Note: the PDK is modified. The flow below ran on ASAP7 with modified .lib files, in which the cells' delays, pin capacitances and power were randomly rescaled. The results are therefore not those of the original ASAP7. The other PDK files (.lef, .gds, wire RC) are unchanged.

--- config.mk ---
export PLATFORM = asap7
export DESIGN_NAME = fetch_unit_flat
export DESIGN_NICKNAME = d
export VERILOG_FILES = /design/src/rtl/fetch_if.sv /design/src/rtl/fetch_unit.sv /design/src/flat_wrapper.sv
export SDC_FILE = /design/constraint.sdc
export NUM_CORES = 1
export LEC_CHECK = 0
export BUFFER_PORTS_ARGS = -buffer_cell BUFx2_ASAP7_75t_R
export CAP_MARGIN = 20
export CELL_PAD_IN_SITES_DETAIL_PLACEMENT = 0
export CELL_PAD_IN_SITES_GLOBAL_PLACEMENT = 1
export CORE_MARGIN = 2
export CORE_UTILIZATION = 41
export CORNER = TC
export CTS_BUF_LIST = BUFx8_ASAP7_75t_R
export DETAILED_ROUTE_END_ITERATION = 16
export PLACE_DENSITY_LB_ADDON = 0.1
export SLEW_MARGIN = 10
export SYNTH_ARGS = -nofsm -noshare
export SYNTH_HDL_FRONTEND = slang
export SYNTH_SLANG_ARGS = --single-unit
export TC_NLDM_LIB_FILES = /design/modified/asap7sc7p5t_AO_RVT_TT_nldm_211120.lib /design/modified/asap7sc7p5t_INVBUF_RVT_TT_nldm_220122.lib /design/modified/asap7sc7p5t_OA_RVT_TT_nldm_211120.lib /design/modified/asap7sc7p5t_SIMPLE_RVT_TT_nldm_211120.lib /design/modified/asap7sc7p5t_SEQ_RVT_TT_nldm_220123.lib
--- constraint.sdc ---
# times in ps, capacitances in fF
create_clock -name clk -period 330 [get_ports clk]
set_input_delay 66 -clock clk [delete_from_list [all_inputs] [get_ports clk]]
set_output_delay 66 -clock clk [all_outputs]
set_load 10 [all_outputs]
--- src/rtl/fetch_if.sv ---
// Fetch-stage bus: combinational ROM port, redirect input and the downstream
// valid/ready instruction slot, bundled for the fetch unit and its consumer.
interface fetch_if #(
    parameter int unsigned BW = 32,
    parameter int unsigned DW = 8
);
    logic [DW-1:0] rom_addr;
    logic [BW-1:0] rom_data;
    logic          redirect_valid;
    logic [DW-1:0] redirect_addr;
    logic          inst_valid;
    logic          inst_ready;
    logic [BW-1:0] inst_data;
    logic [DW-1:0] inst_pc;
    logic          halted;

    modport master (
        output rom_addr, inst_valid, inst_data, inst_pc, halted,
        input  rom_data, redirect_valid, redirect_addr, inst_ready
    );

    modport slave (
        input  rom_addr, inst_valid, inst_data, inst_pc, halted,
        output rom_data, redirect_valid, redirect_addr, inst_ready
    );
endinterface

--- src/rtl/fetch_unit.sv ---
// Instruction fetch stage: owns the PC, addresses a combinational ROM, registers
// the returned word with its address into a valid/ready slot; redirect flushes, halt word stops fetch.
module fetch_unit #(
    parameter int unsigned   BW        = 32,
    parameter int unsigned   DW        = 8,
    parameter logic [DW-1:0] RESET_PC  = '0,
    parameter logic [BW-1:0] HALT_WORD = 32'hFFFF_FFFF
) (
    input  logic     clk,
    input  logic     rst_n,
    fetch_if.master  bus
);

    typedef enum logic {
        ST_FETCH  = 1'b0,
        ST_HALTED = 1'b1
    } state_t;

    state_t        r_state;
    logic [DW-1:0] r_pc;
    logic          r_inst_valid;
    logic [BW-1:0] r_inst_data;
    logic [DW-1:0] r_inst_pc;
    logic          r_halted;

    logic          w_slot_free;
    logic          w_is_halt;

    assign w_slot_free = !r_inst_valid || bus.inst_ready;
    assign w_is_halt   = (bus.rom_data == HALT_WORD);

    // Redirect outranks everything, including a halt word arriving the same cycle.
    always_ff @(posedge clk or negedge rst_n) begin
        if (!rst_n) begin
            r_state      <= ST_FETCH;
            r_pc         <= RESET_PC;
            r_inst_valid <= 1'b0;
            r_inst_data  <= '0;
            r_inst_pc    <= '0;
            r_halted     <= 1'b0;
        end else if (bus.redirect_valid) begin
            r_pc         <= bus.redirect_addr;
            r_inst_valid <= 1'b0;
            r_state      <= ST_FETCH;
            r_halted     <= 1'b0;
        end else begin
            case (r_state)
                ST_FETCH: begin
                    if (w_slot_free) begin
                        r_inst_data  <= bus.rom_data;
                        r_inst_pc    <= r_pc;
                        r_inst_valid <= 1'b1;
                        if (w_is_halt) begin
                            r_state  <= ST_HALTED;
                            r_halted <= 1'b1;
                        end else begin
                            r_pc     <= r_pc + DW'(1);
                        end
                    end
                end
                ST_HALTED: begin
                    // Let the halt word drain; nothing new is captured.
                    if (r_inst_valid && bus.inst_ready) begin
                        r_inst_valid <= 1'b0;
                    end
                end
                default: begin
                    r_state  <= ST_FETCH;
                    r_halted <= 1'b0;
                end
            endcase
        end
    end

    assign bus.rom_addr   = r_pc;
    assign bus.inst_valid = r_inst_valid;
    assign bus.inst_data  = r_inst_data;
    assign bus.inst_pc    = r_inst_pc;
    assign bus.halted     = r_halted;

endmodule

--- src/flat_wrapper.sv ---
// flat-port wrapper written by rule: the top's interface ports become plain ports
module fetch_unit_flat 
#(
    parameter int unsigned   BW        = 32,
    parameter int unsigned   DW        = 8,
    parameter logic [DW-1:0] RESET_PC  = '0,
    parameter logic [BW-1:0] HALT_WORD = 32'hFFFF_FFFF
)
  (clk, rst_n, bus_rom_addr, bus_inst_valid, bus_inst_data, bus_inst_pc, bus_halted, bus_rom_data, bus_redirect_valid, bus_redirect_addr, bus_inst_ready);
  fetch_if #(.BW(BW), .DW(DW)) bus_i ();
  input  logic clk;
  input  logic rst_n;
  output wire logic [$bits(bus_i.rom_addr)-1:0] bus_rom_addr;
  output wire logic [$bits(bus_i.inst_valid)-1:0] bus_inst_valid;
  output wire logic [$bits(bus_i.inst_data)-1:0] bus_inst_data;
  output wire logic [$bits(bus_i.inst_pc)-1:0] bus_inst_pc;
  output wire logic [$bits(bus_i.halted)-1:0] bus_halted;
  input wire logic [$bits(bus_i.rom_data)-1:0] bus_rom_data;
  input wire logic [$bits(bus_i.redirect_valid)-1:0] bus_redirect_valid;
  input wire logic [$bits(bus_i.redirect_addr)-1:0] bus_redirect_addr;
  input wire logic [$bits(bus_i.inst_ready)-1:0] bus_inst_ready;
  assign bus_rom_addr = bus_i.rom_addr;
  assign bus_inst_valid = bus_i.inst_valid;
  assign bus_inst_data = bus_i.inst_data;
  assign bus_inst_pc = bus_i.inst_pc;
  assign bus_halted = bus_i.halted;
  assign bus_i.rom_data = bus_rom_data;
  assign bus_i.redirect_valid = bus_redirect_valid;
  assign bus_i.redirect_addr = bus_redirect_addr;
  assign bus_i.inst_ready = bus_inst_ready;
  fetch_unit #(.BW(BW), .DW(DW), .RESET_PC(RESET_PC), .HALT_WORD(HALT_WORD)) u_core (.clk(clk), .rst_n(rst_n), .bus(bus_i));
endmodule
--- asap7_excerpts/config.mk ---
# From asap7/config.mk (excerpt)
# A value set with ?= is a default, which the design's own settings replace.
export DONT_USE_CELLS          = *x1p*_ASAP7* *xp*_ASAP7*
export DONT_USE_CELLS          += SDF* ICG*
export MIN_ROUTING_LAYER       ?= M2
export MIN_CLK_ROUTING_LAYER   ?= M4
export MAX_ROUTING_LAYER       ?= M7
--- asap7_excerpts/tech.lef ---
# From asap7/lef/asap7_tech_1x_201209.lef (excerpt)
LAYER M1
  TYPE ROUTING ;
  DIRECTION VERTICAL ;
  PITCH 0.036 ;
  WIDTH 0.018 ;
END M1
LAYER M2
  TYPE ROUTING ;
  DIRECTION HORIZONTAL ;
  WIDTH 0.018 ;
  PITCH 0.045 0.036 ;
END M2
LAYER M3
  TYPE ROUTING ;
  DIRECTION VERTICAL ;
  PITCH 0.036 ;
  WIDTH 0.018 ;
END M3
LAYER M4
  TYPE ROUTING ;
  DIRECTION HORIZONTAL ;
  PITCH 0.048 ;
  WIDTH 0.024 ;
END M4
LAYER M5
  TYPE ROUTING ;
  DIRECTION VERTICAL ;
  PITCH 0.048 ;
  WIDTH 0.024 ;
END M5
LAYER M6
  TYPE ROUTING ;
  DIRECTION HORIZONTAL ;
  PITCH 0.064 ;
  WIDTH 0.032 ;
END M6
LAYER M7
  TYPE ROUTING ;
  DIRECTION VERTICAL ;
  PITCH 0.064 ;
  WIDTH 0.032 ;
  TYPE ROUTING ;
  DIRECTION VERTICAL ;
END M7
# From asap7/lef/asap7sc7p5t_28_R_1x_220121a.lef (excerpt)
SITE asap7sc7p5t
  CLASS CORE ;
  SIZE 0.054 BY 0.270 ;
END asap7sc7p5t
--- asap7_excerpts/setRC.tcl ---
# From asap7/setRC.tcl (excerpt)
# kohm/um and fF/um, for estimates until the routed wires are extracted.
set_layer_rc -layer M2 -resistance 4.62311E-02 -capacitance 1.84542E-01
set_layer_rc -layer M3 -resistance 3.63251E-02 -capacitance 1.53955E-01
set_layer_rc -layer M4 -resistance 2.03083E-02 -capacitance 1.89434E-01
set_layer_rc -layer M5 -resistance 1.93005E-02 -capacitance 1.71593E-01
set_layer_rc -layer M6 -resistance 1.18619E-02 -capacitance 1.76146E-01
set_layer_rc -layer M7 -resistance 1.25311E-02 -capacitance 1.47030E-01
set_wire_rc -signal -resistance 3.23151E-02 -capacitance 1.73323E-01
set_wire_rc -clock -resistance 5.13971E-02 -capacitance 1.44549E-01
--- asap7_excerpts/modified/cells.lib ---
/* modified .lib: these are not the original PDK's values */
/* Excerpt of the modified library that the flow read. Cells: for some kinds of gate, the type with
   the most total area after synthesis of run 1. Some cells of the worst setup path after layout of
   run 1 are included. Some of that path's arcs have their delay table, with only the index points
   near the path's slews and loads. Where several tables fit an arc's edges, the slowest sets its
   delay; tables that set no delay on this path are left out. The other tables are samples, cut to
   their first index points. All files have the units and conditions of the first. Everything else
   is left out. */
/* /design/modified/asap7sc7p5t_AO_RVT_TT_nldm_211120.lib (modified) */
library (asap7sc7p5t_AO_RVT_TT_nldm_211120) {
  delay_model : table_lookup;
  capacitive_load_unit (1,ff);
  leakage_power_unit : "1pW";
  time_unit : "1ps";
  voltage_unit : "1V";
  nom_voltage : 0.7;
  lu_table_template (delay_template_7x7_x1) {
    variable_1 : input_net_transition;
    variable_2 : total_output_net_capacitance;
  }
  power_lut_template (power_template_7x7_x1) {
    variable_1 : input_transition_time;
    variable_2 : total_output_net_capacitance;
  }
  cell (AO21x1_ASAP7_75t_R) {
    area : 0.08748;
    leakage_power () {
      value : 150.453;
    }
    pin (Y) {
      direction : output;
      function : "(A1 * A2) + (B)";
      max_capacitance : 46.08;
      timing () {
        related_pin : "A1";
        timing_sense : positive_unate;
        timing_type : combinational;
        cell_rise (delay_template_7x7_x1) {
          index_1 ("5, 10");
          index_2 ("0.72, 1.44");
          values ( \
            "20.0259, 23.9565", \
            "21.3566, 25.2852" \
          );
        }
      }
      internal_power () {
        related_pin : "B";
        when : "(!A1 * !A2)";
        rise_power (power_template_7x7_x1) {
          index_1 ("5, 10, 20");
          index_2 ("0.72, 1.44, 2.88");
          values ( \
            "0.0798469, 0.0830495, 0.0856715", \
            "0.0765605, 0.0795822, 0.0823006", \
            "0.0733404, 0.0758872, 0.0793176" \
          );
        }
      }
    }
    pin (A1) {
      direction : input;
      capacitance : 0.639429;
      rise_capacitance : 0.639429;
      fall_capacitance : 0.629601;
    }
    pin (A2) {
      direction : input;
      capacitance : 0.655523;
      rise_capacitance : 0.655523;
      fall_capacitance : 0.655051;
    }
    pin (B) {
      direction : input;
      capacitance : 0.656348;
      rise_capacitance : 0.649186;
      fall_capacitance : 0.656348;
    }
  }
}
/* /design/modified/asap7sc7p5t_INVBUF_RVT_TT_nldm_220122.lib (modified) */
library (asap7sc7p5t_INVBUF_RVT_TT_nldm_211120) {
  lu_table_template (delay_template_7x7_x1) {
    variable_1 : input_net_transition;
    variable_2 : total_output_net_capacitance;
  }
  cell (BUFx2_ASAP7_75t_R) {
    area : 0.0729;
    leakage_power () {
      value : 121.419;
    }
    pin (Y) {
      direction : output;
      function : "A";
      max_capacitance : 92.16;
      timing () {
        related_pin : "A";
        timing_sense : positive_unate;
        timing_type : combinational;
        cell_rise (delay_template_7x7_x1) {
          index_1 ("5, 10");
          index_2 ("1.44, 2.88");
          values ( \
            "13.5399, 16.1908", \
            "14.9612, 17.5564" \
          );
        }
      }
    }
    pin (A) {
      direction : input;
      capacitance : 0.678534;
      rise_capacitance : 0.678534;
      fall_capacitance : 0.678472;
    }
  }
  cell (INVx1_ASAP7_75t_R) {
    area : 0.04374;
    leakage_power () {
      value : 59.3442;
    }
    pin (Y) {
      direction : output;
      function : "!A";
      max_capacitance : 46.08;
      timing () {
        related_pin : "A";
        timing_sense : negative_unate;
        timing_type : combinational;
        cell_rise (delay_template_7x7_x1) {
          index_1 ("5, 10, 20");
          index_2 ("0.72, 1.44, 2.88");
          values ( \
            "8.70301, 12.4, 19.6251", \
            "10.9612, 14.636, 21.8143", \
            "14.6074, 19.2384, 26.6674" \
          );
        }
      }
    }
    pin (A) {
      direction : input;
      capacitance : 0.626127;
      rise_capacitance : 0.626127;
      fall_capacitance : 0.625843;
    }
  }
}
/* /design/modified/asap7sc7p5t_OA_RVT_TT_nldm_211120.lib (modified) */
library (asap7sc7p5t_OA_RVT_TT_nldm_211120) {
  lu_table_template (delay_template_7x7_x1) {
    variable_1 : input_net_transition;
    variable_2 : total_output_net_capacitance;
  }
  cell (OA211x2_ASAP7_75t_R) {
    area : 0.11664;
    pin (Y) {
      direction : output;
      function : "(A1 * B * C) + (A2 * B * C)";
      max_capacitance : 92.16;
      timing () {
        related_pin : "C";
        timing_sense : positive_unate;
        timing_type : combinational;
        when : "(A1 * !A2 * B)";
        cell_rise (delay_template_7x7_x1) {
          index_1 ("5, 10");
          index_2 ("1.44, 2.88, 5.76");
          values ( \
            "29.4232, 33.8993, 41.3622", \
            "30.5622, 35.0479, 42.5196" \
          );
        }
      }
    }
    pin (A1) {
      direction : input;
      capacitance : 0.483211;
      rise_capacitance : 0.478292;
      fall_capacitance : 0.483211;
    }
    pin (A2) {
      direction : input;
      capacitance : 0.511739;
      rise_capacitance : 0.511484;
      fall_capacitance : 0.511739;
    }
    pin (B) {
      direction : input;
      capacitance : 0.389874;
      rise_capacitance : 0.389874;
      fall_capacitance : 0.383674;
    }
    pin (C) {
      direction : input;
      capacitance : 0.400409;
      rise_capacitance : 0.400409;
      fall_capacitance : 0.391897;
    }
  }
  cell (OAI21x1_ASAP7_75t_R) {
    area : 0.11664;
    leakage_power () {
      value : 121.874;
    }
    pin (Y) {
      direction : output;
      function : "(!A1 * !A2) + (!B)";
      max_capacitance : 46.08;
    }
    pin (A1) {
      direction : input;
      capacitance : 1.10128;
      rise_capacitance : 1.10128;
      fall_capacitance : 1.08608;
    }
    pin (A2) {
      direction : input;
      capacitance : 0.942972;
      rise_capacitance : 0.942972;
      fall_capacitance : 0.942898;
    }
    pin (B) {
      direction : input;
      capacitance : 1.23818;
      rise_capacitance : 1.23606;
      fall_capacitance : 1.23818;
    }
  }
}
/* /design/modified/asap7sc7p5t_SIMPLE_RVT_TT_nldm_211120.lib (modified) */
library (asap7sc7p5t_SIMPLE_RVT_TT_nldm_211120) {
  lu_table_template (delay_template_7x7_x1) {
    variable_1 : input_net_transition;
    variable_2 : total_output_net_capacitance;
  }
  power_lut_template (power_template_7x7_x1) {
    variable_1 : input_transition_time;
    variable_2 : total_output_net_capacitance;
  }
  cell (AND3x1_ASAP7_75t_R) {
    area : 0.08748;
    leakage_power () {
      value : 83.6308;
    }
    pin (Y) {
      direction : output;
      function : "(A * B * C)";
      max_capacitance : 46.08;
      internal_power () {
        related_pin : "C";
        rise_power (power_template_7x7_x1) {
          index_1 ("5, 10");
          index_2 ("0.72, 1.44, 2.88");
          values ( \
            "0.0557669, 0.0581995, 0.0608142", \
            "0.053933, 0.0562542, 0.0588845" \
          );
        }
      }
    }
    pin (A) {
      direction : input;
      capacitance : 0.57796;
      rise_capacitance : 0.57732;
      fall_capacitance : 0.57796;
    }
    pin (B) {
      direction : input;
      capacitance : 0.541955;
      rise_capacitance : 0.541955;
      fall_capacitance : 0.530279;
    }
    pin (C) {
      direction : input;
      capacitance : 0.541244;
      rise_capacitance : 0.541244;
      fall_capacitance : 0.528491;
    }
  }
  cell (AND5x1_ASAP7_75t_R) {
    area : 0.11664;
    pin (Y) {
      direction : output;
      function : "(A * B * C * D * E)";
      max_capacitance : 368.64;
      timing () {
        related_pin : "E";
        timing_sense : positive_unate;
        timing_type : combinational;
        cell_rise (delay_template_7x7_x1) {
          index_1 ("10, 20, 40");
          index_2 ("5.76, 11.52, 23.04");
          values ( \
            "77.0211, 106.45, 163.54", \
            "79.0105, 108.429, 165.509", \
            "82.2014, 111.643, 168.732" \
          );
        }
      }
    }
    pin (A) {
      direction : input;
      capacitance : 0.505145;
      rise_capacitance : 0.503272;
      fall_capacitance : 0.505145;
    }
    pin (B) {
      direction : input;
      capacitance : 0.458309;
      rise_capacitance : 0.458309;
      fall_capacitance : 0.44784;
    }
    pin (C) {
      direction : input;
      capacitance : 0.457399;
      rise_capacitance : 0.457399;
      fall_capacitance : 0.445788;
    }
    pin (D) {
      direction : input;
      capacitance : 0.45881;
      rise_capacitance : 0.45881;
      fall_capacitance : 0.446162;
    }
    pin (E) {
      direction : input;
      capacitance : 0.494924;
      rise_capacitance : 0.494924;
      fall_capacitance : 0.481293;
    }
  }
  cell (NAND2x1_ASAP7_75t_R) {
    area : 0.08748;
    leakage_power () {
      value : 72.076;
    }
    pin (Y) {
      direction : output;
      function : "(!A) + (!B)";
      max_capacitance : 46.08;
      timing () {
        related_pin : "A";
        timing_sense : negative_unate;
        timing_type : combinational;
        cell_rise (delay_template_7x7_x1) {
          index_1 ("5, 10");
          index_2 ("0.72, 1.44, 2.88");
          values ( \
            "9.02808, 11.6069, 16.6368", \
            "10.5205, 13.184, 18.1971" \
          );
        }
      }
    }
    pin (A) {
      direction : input;
      capacitance : 1.15851;
      rise_capacitance : 1.15851;
      fall_capacitance : 1.11615;
    }
    pin (B) {
      direction : input;
      capacitance : 1.15869;
      rise_capacitance : 1.15695;
      fall_capacitance : 1.15869;
    }
  }
  cell (NOR2x1_ASAP7_75t_R) {
    area : 0.08748;
    leakage_power () {
      value : 60.7265;
    }
    pin (Y) {
      direction : output;
      function : "(!A * !B)";
      max_capacitance : 46.08;
      timing () {
        related_pin : "A";
        timing_sense : negative_unate;
        timing_type : combinational;
        cell_rise (delay_template_7x7_x1) {
          index_1 ("5, 10");
          index_2 ("0.72, 1.44, 2.88");
          values ( \
            "10.5406, 13.727, 20.0043", \
            "12.2483, 15.4599, 21.7698" \
          );
        }
      }
    }
    pin (A) {
      direction : input;
      capacitance : 1.4019;
      rise_capacitance : 1.34924;
      fall_capacitance : 1.4019;
    }
    pin (B) {
      direction : input;
      capacitance : 1.42405;
      rise_capacitance : 1.42405;
      fall_capacitance : 1.42059;
    }
  }
  cell (OR3x1_ASAP7_75t_R) {
    area : 0.08748;
    leakage_power () {
      value : 114.592;
    }
    pin (Y) {
      direction : output;
      function : "(A) + (B) + (C)";
      max_capacitance : 46.08;
    }
    pin (A) {
      direction : input;
      capacitance : 0.751216;
      rise_capacitance : 0.751216;
      fall_capacitance : 0.748553;
    }
    pin (B) {
      direction : input;
      capacitance : 0.702389;
      rise_capacitance : 0.688014;
      fall_capacitance : 0.702389;
    }
    pin (C) {
      direction : input;
      capacitance : 0.702752;
      rise_capacitance : 0.687036;
      fall_capacitance : 0.702752;
    }
  }
  cell (OR5x1_ASAP7_75t_R) {
    area : 0.11664;
    pin (Y) {
      direction : output;
      function : "(A) + (B) + (C) + (D) + (E)";
      max_capacitance : 46.08;
      timing () {
        related_pin : "D";
        timing_sense : positive_unate;
        timing_type : combinational;
        cell_rise (delay_template_7x7_x1) {
          index_1 ("10, 20, 40, 80");
          index_2 ("0.72, 1.44");
          values ( \
            "15.9566, 18.5545", \
            "18.72, 21.2917", \
            "23.4434, 26.0238", \
            "29.9393, 32.5829" \
          );
        }
      }
    }
    pin (A) {
      direction : input;
      capacitance : 0.656159;
      rise_capacitance : 0.656159;
      fall_capacitance : 0.654427;
    }
    pin (B) {
      direction : input;
      capacitance : 0.596477;
      rise_capacitance : 0.581858;
      fall_capacitance : 0.596477;
    }
    pin (C) {
      direction : input;
      capacitance : 0.594368;
      rise_capacitance : 0.57933;
      fall_capacitance : 0.594368;
    }
    pin (D) {
      direction : input;
      capacitance : 0.595168;
      rise_capacitance : 0.580442;
      fall_capacitance : 0.595168;
    }
    pin (E) {
      direction : input;
      capacitance : 0.642549;
      rise_capacitance : 0.626756;
      fall_capacitance : 0.642549;
    }
  }
  cell (TIEHIx1_ASAP7_75t_R) {
    area : 0.04374;
    leakage_power () {
      value : 0.561173;
    }
    pin (H) {
      direction : output;
      function : "1";
    }
  }
}
/* /design/modified/asap7sc7p5t_SEQ_RVT_TT_nldm_220123.lib (modified) */
library (asap7sc7p5t_SEQ_RVT_TT_nldm_220123) {
  lu_table_template (delay_template_7x7) {
    variable_1 : input_net_transition;
    variable_2 : total_output_net_capacitance;
  }
  power_lut_template (passive_power_template_7x1) {
    variable_1 : input_transition_time;
  }
  cell (DFFASRHQNx1_ASAP7_75t_R) {
    area : 0.37908;
    leakage_power () {
      value : 340.495;
    }
    pin (QN) {
      direction : output;
      function : "IQN";
      max_capacitance : 46.08;
      timing () {
        related_pin : "CLK";
        timing_sense : non_unate;
        timing_type : rising_edge;
        cell_rise (delay_template_7x7) {
          index_1 ("5, 10, 20");
          index_2 ("0.72, 1.44, 2.88");
          values ( \
            "44.106, 48.5664, 55.9014", \
            "45.5892, 50.0482, 57.3881", \
            "48.4748, 52.9487, 60.2808" \
          );
        }
      }
    }
    pin (CLK) {
      direction : input;
      capacitance : 0.629543;
      rise_capacitance : 0.629543;
      fall_capacitance : 0.627091;
      internal_power () {
        when : "(!D * !RESETN * !SETN * !QN)";
        rise_power (passive_power_template_7x1) {
          index_1 ("5, 10");
          values ( \
            "0.242983, 0.240338" \
          );
        }
      }
    }
    pin (D) {
      direction : input;
      capacitance : 0.763883;
      rise_capacitance : 0.763883;
      fall_capacitance : 0.759907;
    }
    pin (RESETN) {
      direction : input;
      capacitance : 1.00611;
      rise_capacitance : 1.00611;
      fall_capacitance : 1.00276;
    }
    pin (SETN) {
      direction : input;
      capacitance : 1.46805;
      rise_capacitance : 1.46505;
      fall_capacitance : 1.46805;
    }
    ff (IQN,IQNN) {
      clear : "!SETN";
      clocked_on : "CLK";
      next_state : "!D";
      preset : "!RESETN";
    }
  }
}
Results with the modified .lib:
# Cells and area after synthesis of run 1, for the excerpt's cell types
# synth_cells_by_type
lib_cell	count	total_area_um2
DFFASRHQNx1	51	19.333
AO21x1	33	2.887
AND3x1	32	2.799
INVx1	51	2.231
OR3x1	14	1.225
OAI21x1	9	1.050
BUFx2	13	0.948
AND5x1	4	0.467
OA211x2	3	0.350
NAND2x1	2	0.175
NOR2x1	2	0.175
OR5x1	1	0.117
TIEHIx1	1	0.044
types not in the excerpt (10)	41	4.870
all cells	257	36.669

# Cell delays on the worst setup path of the routed design of run 1
# Loads are pin plus wire capacitance. Wire resistance can move a delay away from a plain table lookup.
# layout_path_start
path_type	in2reg
port_arrival_ps	66.0
# layout_path_arcs
lib_cell	arc	edge_in_out	wire_delay_in_ps	input_slew_ps	fanout	output_load_fF	cell_delay_ps
BUFx2	A->Y	rise->rise	0.1	0.4	2	1.36	12.0
AND4x1	D->Y	rise->rise	0.1	8.2	1	0.85	38.6
AND5x1	E->Y	rise->rise	0.1	19.4	1	1.33	56.2
AND4x1	A->Y	rise->rise	0.2	26.7	3	3.22	55.4
BUFx6f	A->Y	rise->rise	0.5	46.0	15	15.16	26.6
OR5x1	D->Y	rise->rise	2.6	24.3	1	0.49	18.9
OA211x2	C->Y	rise->rise	0.0	7.8	1	0.81	28.1
# layout_path_end
arrival_time_ps	305.5
t_required_ps	355.9
setup_slack_ps	50.4

Results with the modified .lib:
==> results of run 1 <==
-- registers in the layout, indices dropped and copies added (netlist names) --
signal	cells
u_core.bus.inst_valid	1
u_core.bus.inst_data	32
u_core.bus.inst_pc	8
u_core.bus.halted	1
u_core.bus.rom_addr	8
u_core.r_state	1
-- kinds of logic after synthesis --
kind of cell,Yosys count,share of synthesized area
DFF,51,0.5272
and+or+nand+nor,77,0.1905
other,1,0.001193
AOI/OAI and AO/OA,62,0.1841
buffers and inverters,66,0.09702
-- final cells by class --
cell class | instances | area share
Clock buffer | 5 | 0.01813
Sequential cell | 51 | 0.4007
Timing Repair Buffer | 100 | 0.1581
Clock inverter | 3 | 0.004533
Tie cell | 51 | 0.04624
Inverter | 51 | 0.04654
Multi-Input combinational cell | 139 | 0.2847
Tap cell | 68 | 0.04110
-- report_power, final --
part           internal (mW)  switching, mW
clock network         0.0294         0.0758
registers              0.158         0.0106
logic                 0.0371          0.145
total                  0.224          0.231
-- through the flow --
stage          setup slack (ps)  cells  total power, mW  area, um^2
6_report                  50.40    468           0.4557       48.25
3_5_place_dp              8.884    460           0.3556       47.15
5_1_grt                   44.38    468           0.4725       48.25
2_1_floorplan             37.14    307           0.3160       38.86
3_3_place_gp              10.40    460           0.3551       47.15
4_1_cts                   51.31    468           0.4605       48.25
-- final timing paths --
path | endpoint | slack [ps] | depth (start not counted)
min reg2reg | u_core.r_state$_DFF_PN0_ | 65 | 1
max reg2reg | u_core.bus.rom_addr[0]$_DFFE_PN0P_ | 72 | 5
min | u_core.bus.inst_data[11]$_DFFE_PN0P_ | 53 | 1
max | u_core.bus.rom_addr[1]$_DFFE_PN0P_ | 50 | 7
min in group clk | u_core.r_state$_DFF_PN0_ | 55 | 3
max in group asynchronous | u_core.bus.inst_data[12]$_DFFE_PN0P_ | 195 | 2
-- metal layers --
metal	GRT usage	part of all wire	vias to the layer above
M5	0.02225	0.065	0
M6	0	0	0
M3	0.1064	0.42	201
M7	0	0	-
M1	-	-	1083
M4	0.03161	0.12	58
M2	0.1373	0.39	1544
-- cell usage in the layout, fill, tap and decap left out, drive strengths merged --
cell,instances
TIEHI,51
AND4,5
OR5,1
DFFASRHQN,51
OA21,10
INV,54
AO221,1
AND2,9
AOI21,1
NOR2,2
AND5,4
BUF,105
OR4,2
AO31,5
AND3,32
NAND2,2
AO21,33
OR3,14
OA211,3
OAI21,9
OR2,6
==> metrics.md, run 1 <==
| Metric | Value |
|---|---|
| Status | finished clean |
| Overflow after GRT | 0 |
| Antenna-violating nets left | 0 |
| Max Cap Violations | 0 |
| Worst-path fanout max | 15 |
| Drc violations | 0 |
| Final nets | about 440 |
| CP Buf/Inv Count | 2 |
| Hold buffer count at CTS | 0 |
| Worst Skew | 3.448 ps |
| Fin util | 0.5593 |
| Die width | 13.46 um |
| Die H | 13.46 um |
| Max incr delay on CP | 56 ps |
| Root buf cell | BUFx8 |
| CTS H-tree depth | 2 |
| CTS tree | built |
| Synth Area per Inst | 0.1427 um^2 |
| First-iteration detailed-routing DRC count | 98 |
| Seq cells post-synth | 51 |
| Share of post-route cells with drive strength above 1 | 0.3575 |
| Die area | around 180 um^2 |
| Pin count of the biggest net entering global routing | 46 |
| Maximum vdd drop | 2559 uV |
| Min cycle time layout | about 280 ps |
| CORE AREA | 86.26 um^2 |
| Vias in the first global route | 2628 |
| Rows | 34 |
| Worst skew pair latency | 41 ps |
| PD cells | roughly 9400 nW/um^2 |
| Final hold slack | 52.54 ps |
| Setup-failing EPs final | 0 |
| Slowest cell on crit path | AND5x1 |
| Cell family with most CP delay | simple AND/OR/NAND/NOR gates |
| Final Hold Viols | 0 |
| Number of CTS-inserted buffers | 5 |
| Register area | 19.33 um^2 |
| Mapped Cells | ~260 |
| Filler cell count | roughly 540 |
| Setup TNS | 0 ps |
| Tightest Pin Transition | between 150 and 200 ps |
| Leak pwr | 32.16 nW |
| M4 routed WL | 110 um |
| CTS sink cnt | 51 |
| RSZ-0062 raised after global routing | false |
| M2 wire length | 347 um |
| Yosys cell types | 23 |
| Slew HR | 0.5209 |
| Origin of the critical flop-to-flop path | u_core.bus.inst_valid$_DFFE_PN0P_ |
| Clock transition at path regs | roughly 17 ps |
| Synth cell count leaders | 51 x DFFASRHQNx1, 51 x INVx1, 33 x AO21x1 |
| Post-Route WL | 896 um |
| Initial Util | 0.4251 |
| Max Slew Vio Count | 0 |
| Vias/cell | between 6 and 7 |
| Crit start category | primary input |
| IO buf count | 93 |
| Yosys warns | 1 |
| WL/cell | 1.915 um |
| WP data required | 356 ps |
| Synth area leaders | DFFASRHQNx1 53%, AO21x1 7.9%, AND3x1 7.6% |
| Min-Delay Path Class | primary input to asynchronous set/reset pin |
| Dpl hpwl | 703.1 um |
| Post_cts resized | 0 |
| Max Fclk | 3577 MHz |
| Bufs on Longest Clock Path | 2 |
| Post-CTS Setup Inserts | 0 |
| Via count | slightly below 3000 |
| Ys async rst share | 1.000 |
| Seq/Total Area, Yosys | 0.5272 |
| Critical Path End Type | flop |
| Post-synth top area share | 0.5272 |
| Multi-input logic area | 13.73 um^2 |
| Final Cycle Share | 0.8473 |
| M3 wire len | approximately 380 um |
| GP Congestion | 0.5713 |
| First-pass iteration count of the detailed router | 3 |
| Most used cell, CP | AND4x1 |
| Ys flop type | DFFASRHQNx1 |
| Global Route Usage Sum | 0.06017 |
| CP Class | primary input to flop |
| Cells along the critical path | BUFx2 > AND4x1 > AND5x1 > AND4x1 > BUFx6f > OR5x1 > OA211x2 |
| Post-Syn Area | roughly 37 um^2 |
| Area grow syn2layout | 31.57% |
| Ant diodes | 0 |
| First-pass GRT wire length | 1399 um |
| Post-synth top area cell | DFFASRHQNx1 |
| CP Data Arrival Time | about 300 ps |
| CP startpoint | bus_rom_data[31] |
| # IOs | 94 |
(Power assumes the default switching activity.)
==> run 2, diff against run 1 <==
--- a/config.mk
+++ b/config.mk
@@ -5,12 +5,13 @@
 export SDC_FILE = /design/constraint.sdc
 export NUM_CORES = 1
 export LEC_CHECK = 0
+export ABC_AREA = 1
 export BUFFER_PORTS_ARGS = -buffer_cell BUFx2_ASAP7_75t_R
 export CAP_MARGIN = 20
 export CELL_PAD_IN_SITES_DETAIL_PLACEMENT = 0
 export CELL_PAD_IN_SITES_GLOBAL_PLACEMENT = 1
 export CORE_MARGIN = 2
-export CORE_UTILIZATION = 41
+export CORE_UTILIZATION = 42
 export CORNER = TC
 export CTS_BUF_LIST = BUFx8_ASAP7_75t_R
 export DETAILED_ROUTE_END_ITERATION = 16
==> constraint.sdc (replaced) <==
# times in ps, capacitances in fF
create_clock -name clk -period 290 [get_ports clk]
set_input_delay 58 -clock clk [delete_from_list [all_inputs] [get_ports clk]]
set_output_delay 58 -clock clk [all_outputs]
set_load 10 [all_outputs]
Results with the modified .lib:
==> run 2 against run 1 <==
  * Critical endpoint is now u_core.bus.rom_addr[4]$_DFFE_PN0P_
  * Critical path type is now flop to flop
  * Worst hold slack lost 28 ps
  * Worst setup slack lost 10 ps
  * Power grew 25%
  * Combinational power grew 34%
  * Clock skew shrank 0.53 ps
  * Wire length grew 5.6%
  * Final cell count grew 8.1%
  * Non-clock buffer count is the same
  * Highest routed layer unchanged
==> metrics.md, run 2 <==
| Metric | Value |
|---|---|
| Via count | 3012 |
| Maximum vdd drop | 2751 uV |
| Overflow after GRT | 0 |
| Post-Place Worst Slack | 18.07 ps |
| Share of post-route cells with drive strength above 1 | 0.3899 |
| Yosys warns | 1 |
| Critical Path End Type | flop |
| CTS tree | built |
| Setup-failing EPs final | 0 |
| Placed insts | 498 |
| Max reg flops | 32 |
| WL/cell | 1.870 um |
| Final Cycle Share | 0.8614 |
| Seq cells post-synth | 51 |
| Net Sw Frac | 0.5124 |
| Max incr delay on CP | approximately 63 ps |
| Most frequent cells in the layout | 93 x BUFx2, 51 x DFFASRHQNx1, 51 x TIEHIx1 |
| RR Endpoint | u_core.bus.rom_addr[4]$_DFFE_PN0P_ |
| Seq/Total Area, Yosys | 0.4850 |
| Min-Delay Path Class | primary input to asynchronous set/reset pin |
| CTS H-tree depth | 2 |
| Worst Skew | 2.920 ps |
| GP Congestion | 0.5333 |
| Worst-path fanout max | 8 |
| Die area | 188.8 um^2 |
| Final std cells w/o fill | 506 |
| First-pass GRT wire length | 1471 um |
| Global Route Usage Sum | 0.05997 |
| M3 wire len | 405 um |
| Post-synth top area cell | DFFASRHQNx1 |
| Max Fclk | 4003 MHz |
| Finished Cell Area | 51.61 um^2 |
| First-pass iteration count of the detailed router | 4 |
| Worst skew pair latency | 41 ps |
| Max Slew Vio Count | 0 |
| Synth Area per Inst | roughly 0.14 um^2 |
| Post-CTS Setup Inserts | 0 |
| R2R Setup Slk | 40 ps |
| Post-synth top area share | 0.4850 |
| Post-Route WL | 946 um |
| Worst reg-to-reg path cell count | 7 |
| CTS sink cnt | around 50 |
| RSZ-0062 raised after global routing | false |
| WP data required | 316 ps |
| Die H | 13.74 um |
| M2 wire length | approximately 380 um |
| Rows | 35 |
| Slew HR | 0.7160 |
| Leak pwr | 34.06 nW |
| Total power | 0.5711 mW |
| Setup TNS | 0 ps |
| First-iteration detailed-routing DRC count | 91 |
| Cells along the critical path | OAI21x1 > INVx2 > OAI21x1 > NAND2x2 > INVx5 > NAND2x1 > NAND2x2 |
| Dpl hpwl | between 700 and 800 um |
| Post_cts resized | 0 |
| # IOs | 94 |
| Tightest Pin Transition | 90.88 ps |
| Final hold slack | 24.69 ps |
| Power share of the combinational group | 0.425 |
| Final WS setup | 40.19 ps |
| Internal Power | 0.2784 mW |
| Synth area leaders | DFFASRHQNx1 49%, OA21x2 11%, OR3x1 9.4% |
| Seq pwr share | 0.364 |
| Drc violations | 0 |
| Area grow syn2layout | 29.48% |
| Bufs on Longest Clock Path | 2 |
| Status | finished clean |
| Switch Pwr | between 0.2 and 0.3 mW |
| Pin count of the biggest net entering global routing | 41 |
| Post-Syn Area | 39.86 um^2 |
| CP Data Arrival Time | 276 ps |
| Filler cell count | 586 |
| CP Class | flop to flop |
| Vias/cell | 5.953 |
| Root buf cell | BUFx8 |
| CORE AREA | 91.34 um^2 |
| M4 routed WL | 97 um |
| Most common cell after layout, fill and taps aside | BUFx2 |
| Mapped Cells | 292 |
| IO buf count | 93 |
| Fin util | 0.5650 |
| Number of CTS-inserted buffers | 5 |
| Vias in the first global route | 2792 |
| Final nets | around 480 |
| Die width | roughly 14 um |
| Ant diodes | 0 |
| Slowest cell on crit path | DFFASRHQNx1 |
| Initial Util | 0.4364 |
| Clk pwr share | 0.211 |
| Clock transition at path regs | about 18 ps |
| Ys flop type | DFFASRHQNx1 |
| PD cells | ~11000 nW/um^2 |
| Ys async rst share | 1.000 |
| Hold buffer count at CTS | 0 |
| Placed cell area | slightly above 50 um^2 |
| Max Cap Violations | 0 |
| Final Hold Viols | 0 |
| Cell with the most instances after synthesis | DFFASRHQNx1 |
| Crit start category | flop |
| Antenna-violating nets left | 0 |
| Min cycle time layout | 249.8 ps |
| Yosys cell types | 21 |
| Origin of the critical flop-to-flop path | u_core.bus.inst_valid$_DFFE_PN0P_ |
| Synth cell count leaders | 51 x DFFASRHQNx1, 49 x INVx1, 43 x OA21x2, 43 x OR3x1, 37 x NAND2x1 |
==> run 2: changes by cell type in the layout (fill, tap and decap cells not counted), sizes merged, moves of 8 or more <==
cell | before | now
AND3 | 32 | 1
OR3 | 14 | 43
AND2 | 9 | 1
NOR2 | 2 | 10
AO21 | 33 | 3
OA21 | 10 | 43
NAND2 | 2 | 43
==> run 2: how the worst max path moves through the flow <==
stage / from / to / slack (ps) / depth (start not counted)
CTS: u_core.bus.inst_valid$_DFFE_PN0P_ / u_core.bus.rom_addr[4]$_DFFE_PN0P_ / 38 / 7
detailed placement: bus_rom_data[5] / u_core.bus.rom_addr[4]$_DFFE_PN0P_ / 18 / 10
global route: u_core.bus.inst_valid$_DFFE_PN0P_ / u_core.bus.rom_addr[4]$_DFFE_PN0P_ / 29 / 7
floorplan: bus_rom_data[5] / u_core.bus.rom_addr[0]$_DFFE_PN0P_ / 49 / 9
global placement: bus_rom_data[1] / u_core.bus.rom_addr[4]$_DFFE_PN0P_ / 20 / 10
finish: u_core.bus.inst_valid$_DFFE_PN0P_ / u_core.bus.rom_addr[4]$_DFFE_PN0P_ / 40 / 7
==> run 2: routing by layer <==
metal  GRT usage  share of wire  up-vias
M1             -              -     1156
M2        0.1327           0.40     1659
M3        0.1048           0.43      143
M4       0.03378           0.10       54
M5       0.02572          0.064        0
M6             0              0        0
M7             0              0        -
==> run 2: cell families (layout without fill, tap and decap cells) <==
logic type / Yosys count / in the layout / share of synthesized area
xor+xnor: 2 / 2 / 0.008047
flops: 51 / 51 / 0.4850
buf+inv: 69 / 163 / 0.08925
simple gates: 110 / 110 / 0.2619
other cells: 1 / 51 / 0.001097
compound gates: 59 / 59 / 0.1547
==> run 2: layout make-up <==
class | instances | area [um^2] | area share
tie | 51 | 2.231 | 0.04322
timing repair buffer | 100 | 7.450 | 0.1444
clock buffer | 5 | 0.8748 | 0.01695
clock inverter | 3 | 0.2187 | 0.004237
inverter | 55 | 2.537 | 0.04915
sequential | 51 | 19.33 | 0.3746
multi-input combinational | 171 | 16.93 | 0.3280
tap | 70 | 2.041 | 0.03955
==> run 2: power groups by stage <==
stage          logic [mW]  clock network [mW]  registers [mW]
5_1_grt             0.253               0.130           0.210
6_report            0.243               0.120           0.208
2_1_floorplan       0.196                   0           0.210
3_5_place_dp        0.245                   0           0.212
4_1_cts             0.245               0.122           0.208
3_3_place_gp        0.245                   0           0.212
==> run 2: critical path: cells and delay by family (launching register included) <==
| kind | cells | cell delay (ps) |
|---|---|---|
| compound gates | 2 | 68 |
| buf+inv | 2 | 41 |
| flops | 1 | 63 |
| simple gates | 3 | 60 |
==> run 3, diff against run 2 <==
==> constraint.sdc (replaced) <==
# times in ps, capacitances in fF
create_clock -name clk -period 280 [get_ports clk]
set_input_delay 56 -clock clk [delete_from_list [all_inputs] [get_ports clk]]
set_output_delay 56 -clock clk [all_outputs]
set_load 10 [all_outputs]
Results with the modified .lib:
==> run 3 against run 2 <==
  * Worst hold slack improved by 5.4 ps
  * Register-to-register slack improved by 2 ps
  * Clock power barely moved
  * Non-clock buffer count rose by 1
  * Combinational power rose by 3%
  * Sequential power rose by 4%
  * Worst setup slack got worse by 2.8 ps
  * Final cell count did not move
  * Via count fell by 1.1%
  * Power rose by 2.7%
  * Largest cell class unchanged
  * Highest routed layer unchanged
==> metrics.md, run 3 (same netlist as run 2, synthesis figures left out) <==
| Metric | Value |
|---|---|
| Status | finished clean |
| Leak pwr | between 30 and 40 nW |
| IO buf count | 93 |
| Root buf cell | BUFx8 |
| RSZ-0062 raised after global routing | false |
| Die width | 13.74 um |
| Max Slew Vio Count | 0 |
| Die H | 13.74 um |
| Final WS setup | roughly 37 ps |
| Overflow after GRT | 0 |
| WP data required | 224 ps |
| Tightest Pin Transition | 104.1 ps |
| CP Data Arrival Time | 187 ps |
| First-pass iteration count of the detailed router | 4 |
| Vias/cell | 5.885 |
| Critical Path End Type | output pin |
| WL/cell | 1.883 um |
| Bufs on Longest Clock Path | 2 |
| Final Hold Viols | 0 |
| Setup TNS | 0 ps |
| M4 routed WL | 98 um |
| Ant diodes | 0 |
| CTS tree | built |
| Worst-path fanout max | 5 |
| Most frequent cells in the layout | 93 x BUFx2, 51 x DFFASRHQNx1, 51 x TIEHIx1 |
| Rows | 35 |
| Maximum vdd drop | 2928 uV |
| Filler cell count | between 500 and 600 |
| Highest Signal Layer | M5 |
| Pin count of the biggest net entering global routing | 41 |
| Post_cts resized | 0 |
| First-pass GRT wire length | roughly 1500 um |
| Area grow syn2layout | 29.48% |
| Max Fclk | 4123 MHz |
| Most common cell after layout, fill and taps aside | BUFx2 |
| Global Route Usage Sum | 0.06099 |
| GP Congestion | 0.5433 |
| Hold buffer count at CTS | 0 |
| First-iteration detailed-routing DRC count | 78 |
| Final nets | 480 |
| # IOs | 94 |
| Cells along the critical path | INVx1 > BUFx2 |
| Post-Place Worst Slack | about 26 ps |
| Fin util | 0.5650 |
| Min cycle time layout | approximately 240 ps |
| Max Cap Violations | 0 |
| Worst skew pair latency | a little over 40 ps |
| Post-CTS Setup Inserts | 0 |
| Crit start category | flop |
| Worst Skew | 3.162 ps |
| Placed insts | approximately 500 |
| Setup-failing EPs final | 0 |
| PD cells | 11360 nW/um^2 |
| Multi-input logic area | about 17 um^2 |
| Number of CTS-inserted buffers | 5 |
| Max reg flops | 32 |
| Slowest cell on crit path | DFFASRHQNx1 |
| Dpl hpwl | between 700 and 800 um |
| Die area | 188.8 um^2 |
| M3 wire len | 413 um |
| Final Cycle Share | 0.8663 |
| Clock transition at path regs | 17 ps |
| Vias in the first global route | about 2800 |
| M2 wire length | 382 um |
| CP Class | flop to output pin |
| Post-Route WL | 953 um |
| CTS sink cnt | slightly above 50 |
| Max incr delay on CP | 60 ps |
| Slew HR | 0.6747 |
| CTS H-tree depth | 2 |
| Final hold slack | 30.08 ps |
| Share of post-route cells with drive strength above 1 | 0.3876 |
| CORE AREA | 91.34 um^2 |
| Min-Delay Path Class | primary input to asynchronous set/reset pin |
| Drc violations | 0 |
| Final std cells w/o fill | around 510 |
| Register area | 19.33 um^2 |
| Antenna-violating nets left | 0 |
| Via count | 2978 |
| Initial Util | 0.4364 |
-- run 3: final cells by class --
cell class,instances,share of cell area
multi-input cells,171,0.3280
well taps,70,0.03955
inverters,55,0.04915
clock buffers,5,0.01695
clock inverters,2,0.002542
tie cells,51,0.04322
repair buffers,101,0.1460
flip-flops and latches,51,0.3746
-- run 3: metrics by stage --
| stage | power [mW] | area (um^2) |
|---|---|---|
| 3_3_place_gp | 0.4726 | 50.61 |
| 3_5_place_dp | 0.4733 | 50.61 |
| 5_1_grt | 0.6092 | 51.61 |
| 6_report | 0.5865 | 51.61 |
| 2_1_floorplan | 0.4201 | 42.05 |
| 4_1_cts | 0.5928 | 51.61 |
-- run 3: path summary, 6_finish.rpt --
path	startpoint	end	slack, ps	depth (start not counted)
setup / recovery	u_core.bus.rom_addr[6]$_DFFE_PN0P_	bus_rom_addr[6]	37	2
hold / removal	rst_n	u_core.bus.inst_data[7]$_DFFE_PN0P_	30	1
setup reg to reg	u_core.r_state$_DFF_PN0_	u_core.bus.inst_pc[0]$_DFFE_PN0P_	42	4
hold reg to reg	u_core.bus.halted$_DFFE_PN0P_	u_core.bus.halted$_DFFE_PN0P_	57	1
max in group asynchronous	rst_n	u_core.bus.inst_pc[3]$_DFFE_PN0P_	175	2
min in group clk	bus_redirect_addr[7]	u_core.bus.rom_addr[7]$_DFFE_PN0P_	36	3
-- run 3: per-layer routing --
metal,global-route usage,up-vias
M1,-,1157
M2,0.1362,1605
M3,0.1092,162
M4,0.03028,54
M5,0.02530,0
M6,0,0
M7,0,-
-- run 3: power by group --
group | total, mW | switching, mW | internal (mW)
Sequential | 0.216 | 0.0170 | 0.199
Clock | 0.119 | 0.0857 | 0.0336
Combinational | 0.251 | 0.196 | 0.0552
Total | 0.586 | 0.299 | 0.288
-- run 3: critical path, delay by kind of cell, from the launching register on --
kind                   cells  cell delay, ps
buffers and inverters      2              85
flip-flops                 1              60
